## src/rtl/uart_rx_fsm.sv

```systemverilog
// ---------------------------------------------------------------------------
// uart_rx_fsm
//
// Receive side of the UART. The asynchronous serial line is brought into the
// clock domain through a two-flop synchronizer. The line is then oversampled
// by a bit-period counter. A start bit is confirmed at its middle. Eight data
// bits are shifted in LSB-first, and the stop bit is checked. A good frame
// updates data_out together with a one-cycle valid pulse. A low stop bit
// raises a one-cycle frame_err pulse instead, and the receiver then parks
// until the line returns high.
//
// Output handshake: valid is a strobe with no back-pressure. The consumer
// must capture data_out in the cycle valid is high. data_out then holds that
// byte until the next good frame. valid and frame_err are never high in the
// same cycle.
//
// Parameters
//   divisor    clock cycles per bit period (4 .. 65536)
//
// Ports
//   clk        system clock, rising edge
//   RSTn       asynchronous active-low reset
//   RX         serial input, asynchronous to clk, idle high
//   data_out   last correctly framed byte
//   valid      one-cycle pulse, data_out updated this cycle
//   frame_err  one-cycle pulse, stop bit sampled low (byte discarded)
//   busy       high whenever the receiver is not idle
//   dbg_state  current FSM state (debug visibility)
// ---------------------------------------------------------------------------
module uart_rx_fsm #(
  parameter int unsigned divisor = 10
) (
  input  logic       clk,
  input  logic       RSTn,
  input  logic       RX,
  output logic [7:0] data_out,
  output logic       valid,
  output logic       frame_err,
  output logic       busy,
  output logic [2:0] dbg_state
);

  typedef enum logic [2:0] {
    S_IDLE  = 3'd0,
    S_START = 3'd1,
    S_DATA  = 3'd2,
    S_STOP  = 3'd3,
    S_BREAK = 3'd4
  } state_e;

  // Terminal counts of the bit-period counter. The start bit is checked
  // half a period in. Every later bit is checked one full period after the
  // previous sample, so all samples land mid-bit.
  localparam logic [15:0] HalfM1 = 16'((divisor >> 1) - 1);
  localparam logic [15:0] DivM1  = 16'(divisor - 1);

  // Synchronizer. Both stages reset high so that the line looks idle
  // straight out of reset.
  logic sync1_q;
  logic sync2_q;
  logic rx_s;

  always_ff @(posedge clk or negedge RSTn) begin
    if (!RSTn) begin
      sync1_q <= 1'b1;
      sync2_q <= 1'b1;
    end else begin
      sync1_q <= RX;
      sync2_q <= sync1_q;
    end
  end

  assign rx_s = sync2_q;

  // State and datapath registers
  state_e      state_q,    state_d;
  logic [15:0] baud_cnt_q, baud_cnt_d;
  logic [3:0]  bit_cnt_q,  bit_cnt_d;
  logic [7:0]  shift_q,    shift_d;
  logic [7:0]  data_q,     data_d;
  logic        valid_q,    valid_d;
  logic        ferr_q,     ferr_d;

  logic start_sample;
  logic bit_sample;

  assign start_sample = (baud_cnt_q == HalfM1);
  assign bit_sample   = (baud_cnt_q == DivM1);

  always_ff @(posedge clk or negedge RSTn) begin
    if (!RSTn) begin
      state_q    <= S_IDLE;
      baud_cnt_q <= 16'd0;
      bit_cnt_q  <= 4'd0;
      shift_q    <= 8'h00;
      data_q     <= 8'h00;
      valid_q    <= 1'b0;
      ferr_q     <= 1'b0;
    end else begin
      state_q    <= state_d;
      baud_cnt_q <= baud_cnt_d;
      bit_cnt_q  <= bit_cnt_d;
      shift_q    <= shift_d;
      data_q     <= data_d;
      valid_q    <= valid_d;
      ferr_q     <= ferr_d;
    end
  end

  // Next-state logic. baud_cnt returns to zero whenever a state is (re)entered.
  // It only runs while a bit is being timed.
  always_comb begin
    state_d    = state_q;
    baud_cnt_d = baud_cnt_q;
    bit_cnt_d  = bit_cnt_q;
    shift_d    = shift_q;
    data_d     = data_q;
    valid_d    = 1'b0;
    ferr_d     = 1'b0;

    unique case (state_q)
      S_IDLE: begin
        baud_cnt_d = 16'd0;
        if (!rx_s) begin
          state_d = S_START;
        end
      end

      S_START: begin
        if (start_sample) begin
          baud_cnt_d = 16'd0;
          if (rx_s) begin
            // Line went high again before mid start bit: treat it as a glitch.
            state_d = S_IDLE;
          end else begin
            state_d   = S_DATA;
            bit_cnt_d = 4'd0;
          end
        end else begin
          baud_cnt_d = baud_cnt_q + 16'd1;
        end
      end

      S_DATA: begin
        if (bit_sample) begin
          baud_cnt_d                = 16'd0;
          shift_d[bit_cnt_q[2:0]]   = rx_s;
          bit_cnt_d                 = bit_cnt_q + 4'd1;
          if (bit_cnt_q == 4'd7) begin
            state_d = S_STOP;
          end
        end else begin
          baud_cnt_d = baud_cnt_q + 16'd1;
        end
      end

      S_STOP: begin
        if (bit_sample) begin
          baud_cnt_d = 16'd0;
          if (rx_s) begin
            data_d  = shift_q;
            valid_d = 1'b1;
            state_d = S_IDLE;
          end else begin
            ferr_d  = 1'b1;
            state_d = S_BREAK;
          end
        end else begin
          baud_cnt_d = baud_cnt_q + 16'd1;
        end
      end

      S_BREAK: begin
        // A line held low would otherwise look like a new start bit.
        // Wait for the line to go high before re-arming.
        baud_cnt_d = 16'd0;
        if (rx_s) begin
          state_d = S_IDLE;
        end
      end

      default: begin
        state_d    = S_IDLE;
        baud_cnt_d = 16'd0;
        bit_cnt_d  = 4'd0;
      end
    endcase
  end

  assign data_out  = data_q;
  assign valid     = valid_q;
  assign frame_err = ferr_q;
  assign busy      = (state_q != S_IDLE);
  assign dbg_state = state_q;

endmodule

```

## config.mk

```make
export PLATFORM = asap7
export DESIGN_NAME = uart_rx_fsm
export DESIGN_NICKNAME = d
export VERILOG_FILES = /design/src/rtl/uart_rx_fsm.sv
export SDC_FILE = /design/constraint.sdc
export NUM_CORES = 1
export LEC_CHECK = 0
export BUFFER_PORTS_ARGS = -buffer_cell BUFx2_ASAP7_75t_R
export CORE_ASPECT_RATIO = 1.2
export CORE_UTILIZATION = 65
export CORNER = TC
export DETAILED_ROUTE_END_ITERATION = 8
export PLACE_DENSITY = 0.87
export SETUP_SLACK_MARGIN = 50.0
export SLEW_MARGIN = 20
export SYNTH_ARGS = -nofsm -noshare
export SYNTH_HDL_FRONTEND = slang
export SYNTH_SLANG_ARGS = --single-unit
```

## constraint.sdc

```tcl
# times in ps, capacitances in fF
create_clock -name clk -period 740 [get_ports clk]
set_clock_uncertainty 5 [all_clocks]
set_input_delay 37 -clock clk [delete_from_list [all_inputs] [get_ports clk]]
set_output_delay 37 -clock clk [all_outputs]
set_load 1 [all_outputs]
```

==> implementation parameters <==
Parameter                              Value

Outcome
  Result of the run ... complete, no violations

Drt
  Number of vias after detailed routing ... 2055
  Detailed-route wire length ... 492 µm
  Initial drt markers ... 49
  Remaining routing DRC violations ... 0
  Antenna Violating Nets Remaining ... 0
  Length of the first detailed-routing pass in iterations ... 3
  Vias per std cell ... 6.153
  Routed WL per cell ... 1.473 µm

Timing
  Total setup violations reported at the end of the flow ... 0
  Hold_ws ... 5.464 ps
  Max Clk Rate ... 2.562 GHz
  Setup repair after global routing missed its margin ... false
  Number of pins exceeding their max-slew limit in the final report ... 0
  Clock period minus worst slack ... 390.3 ps
  Post-Route Setup TNS ... 0 ps
  Slew of the pin with the lowest slew margin ... 188.7 ps
  Share of the clock period used by the worst path after layout ... 0.5275
  Relative slew slack ... 0.4102
  Final-report hold violation count ... 0

Clock network
  CTS H-tree lvls ... 2
  Clock tree from TritonCTS ... done
  Root Buffer Master ... BUFx2_ASAP7_75t_R
  Clock edge transition at the registers on the reported setup and hold paths ... 37 ps
  Clock network latency to the later pin of the worst-skew pair ... 55 ps
  Clk sinks ... 43
  Clock Path Buffers ... 2
  Number of buffers created by CTS ... 5
  Post-cts gate resize count ... 0

Synth
  Syn Inst Count ... 222
  Post-synthesis async set-or-reset flop share ... 1.000
  Ys flop type ... DFFASRHQNx1_ASAP7_75t_R
  Post-synthesis sequential area ratio ... 0.4891
  Area of the mapped netlist ... 33.33 µm²
  Post-synth cell types ... 28
  Number of storage elements in the synthesis netlist ... 43
  Count of synthesis-stage warnings from yosys ... 1
  Syn avg cell area ... 0.1501 µm²

Placed design
  RD Place Congestion ... 0.5353
  Dpl cells ... 324
  Number of port buffers ... 16
  HPWL after DPL ... 355.6 µm

Pwr
  Peak ir drop on the vdd network ... 0.001056 V
  Clock network fraction of design power ... 0.256
  Leakage power summed over all cells ... 0.02692 µW
  Sequential power share ... 0.376
  P_int ... 92.76 µW
  Combinational cell fraction of total power ... 0.368
  Net switching component of the power ... 61.52 µW
  Switching portion of total power ... 0.3987
  Post-route total power ... 154.3 µW
  Cell area power density ... 4105 nW/µm²

Worst setup path
  Signal arrival time at the worst endpoint ... 437 ps
  Classification of the worst setup path ... flip-flop to flip-flop
  Setup slack on the worst flop-to-flop path ... 350 ps
  Top fanout value on the critical path ... 16
  Critical path launch point type ... flip-flop
  Number of cells on the worst reg-to-reg path ... 5
  Launch instance of the worst register-to-register path ... baud_cnt_q[13]
  Endpoint of the worst register-to-register path ... baud_cnt_q[14]
  CP endpoint kind ... flip-flop
  Startpoint of the worst setup timing path ... baud_cnt_q[13]
  Endpoint required time on the critical path ... 787 ps
  Crit path capture ... baud_cnt_q[14]

Floorplan
  X dimension of the die ... 8.536 µm
  Floorplan die area ... 84.02 µm²
  Std-Cell Rows ... 28
  Ports ... 17
  Area inside the core boundary ... 48.99 µm²
  Vertical die dimension ... 9.843 µm
  Initial core utilization ... 0.6804

Final layout
  Fraction of final layout cells sized beyond drive strength 1 ... 0.2410
  Layout Nets ... 280
  Final design utilization ... 0.7673
  Growth of design area from synthesis to finish ... 12.77%
  Non-filler cells in the finished layout ... 334
  Diodes inserted ... 0

Job
  Maximum Capacitance Violations ... 0

GRT
  Wire length of the first global-routing pass ... 819 µm
  All-layer global routing usage ... 0.07667
  GRT overflow ... 0
  Number of global-route vias before repair ... 1896
  Pin count of the biggest net entering global routing ... 44

Worst hold path
  Type of the most critical hold path ... input pin to flip-flop
-- cell type report --
type | count | area (µm²)
Sequential cell | 43 | 16.30
Multi-Input combinational cell | 140 | 14.48
Fill cell | 249 | 11.40
Tie cell | 43 | 1.881
Tap cell | 56 | 1.633
Timing Repair Buffer | 18 | 1.312
Inverter | 26 | 1.166
Clock buffer | 7 | 0.7436
Clock inverter | 1 | 0.07290
-- state kept, by name, indices dropped and copies added, names as in the netlist --
register	count
baud_cnt_q	16
bit_cnt_q	4
data_out	8
dbg_state	3
frame_err	1
rx_s	1
shift_q	8
sync1_q	1
valid	1
-- placed cells by master, fill, tap and decap left out, types with 6 or more instances in the layout --
cell	n
AND2x2_ASAP7_75t_R	6
AND3x1_ASAP7_75t_R	14
AND4x1_ASAP7_75t_R	11
AND5x1_ASAP7_75t_R	6
BUFx2_ASAP7_75t_R	23
DFFASRHQNx1_ASAP7_75t_R	43
INVx1_ASAP7_75t_R	24
NAND2x1_ASAP7_75t_R	33
OA21x2_ASAP7_75t_R	12
OR3x1_ASAP7_75t_R	14
TIEHIx1_ASAP7_75t_R	43
-- power groups by stage --
stage / registers [µW] / logic (µW) / clock network (µW)
global route: 58.6 / 59.4 / 41.4
finish: 58.1 / 56.8 / 39.4
CTS: 58.0 / 56.5 / 39.9
floorplan: 57.4 / 53.1 / 0
global placement: 59.4 / 55.4 / 0
detailed placement: 59.6 / 56.1 / 0
-- kinds of logic after synthesis --
family / after synthesis / share of synthesized area
simple gates: 104 / 0.3075
flops: 43 / 0.4891
buf+inv: 38 / 0.07524
compound gates: 32 / 0.1076
xor+xnor: 4 / 0.01925
other cells: 1 / 0.001312
-- metal layers --
metal,track usage,up-vias,routed length (µm)
M1,-,814,-
M4,0.02418,19,43
M6,0,0,0
M5,0.01863,0,9
M2,0.1588,1111,164
M3,0.1699,111,274
M7,0,-,0
-- how the worst min path moves through the flow --
stage / from / end / depth (start not counted)
finish: RX / sync1_q / 3
global route: RX / sync1_q / 3
CTS: RX / sync1_q / 3
detailed placement: RX / sync1_q / 1
global placement: RX / sync1_q / 1
floorplan: RSTn / rx_s / 0
-- synth_stat cells, types with 5 or more instances --
| cell type | number | share of area |
|---|---|---|
| DFFASRHQNx1_ASAP7_75t_R | 43 | 0.49 |
| NAND2x1_ASAP7_75t_R | 33 | 0.087 |
| INVx1_ASAP7_75t_R | 24 | 0.031 |
| AND3x1_ASAP7_75t_R | 14 | 0.037 |
| OR3x1_ASAP7_75t_R | 14 | 0.037 |
| OA21x2_ASAP7_75t_R | 12 | 0.037 |
| AND4x1_ASAP7_75t_R | 11 | 0.034 |
| AND2x2_ASAP7_75t_R | 6 | 0.016 |
| AND5x1_ASAP7_75t_R | 6 | 0.021 |
| AOI21x1_ASAP7_75t_R | 5 | 0.017 |
| OAI21x1_ASAP7_75t_R | 5 | 0.017 |
-- per-stage QoR --
step	worst slack, ps	area [µm²]
after floorplan	428.4	35.17
after CTS	357.7	37.59
after global routing	346.6	37.59
after detailed placement	364.2	36.63
final	349.7	37.59
after global placement	372.6	36.63
-- timing repair --
| action | in CTS | in global routing |
|---|---|---|
| hold buffers | 2 | 0 |
| hold endpoints to repair | 1 | 0 |
| setup buffers | 0 | 0 |
-- critical path, stage by stage (launching register included) --
cell	delay, ps
DFFASRHQNx1_ASAP7_75t_R	77
AND4x1_ASAP7_75t_R	35
AND5x1_ASAP7_75t_R	77
AO21x1_ASAP7_75t_R	53
OAI21x1_ASAP7_75t_R	65
OA211x2_ASAP7_75t_R	69
Power figures use the tool's default switching activity.
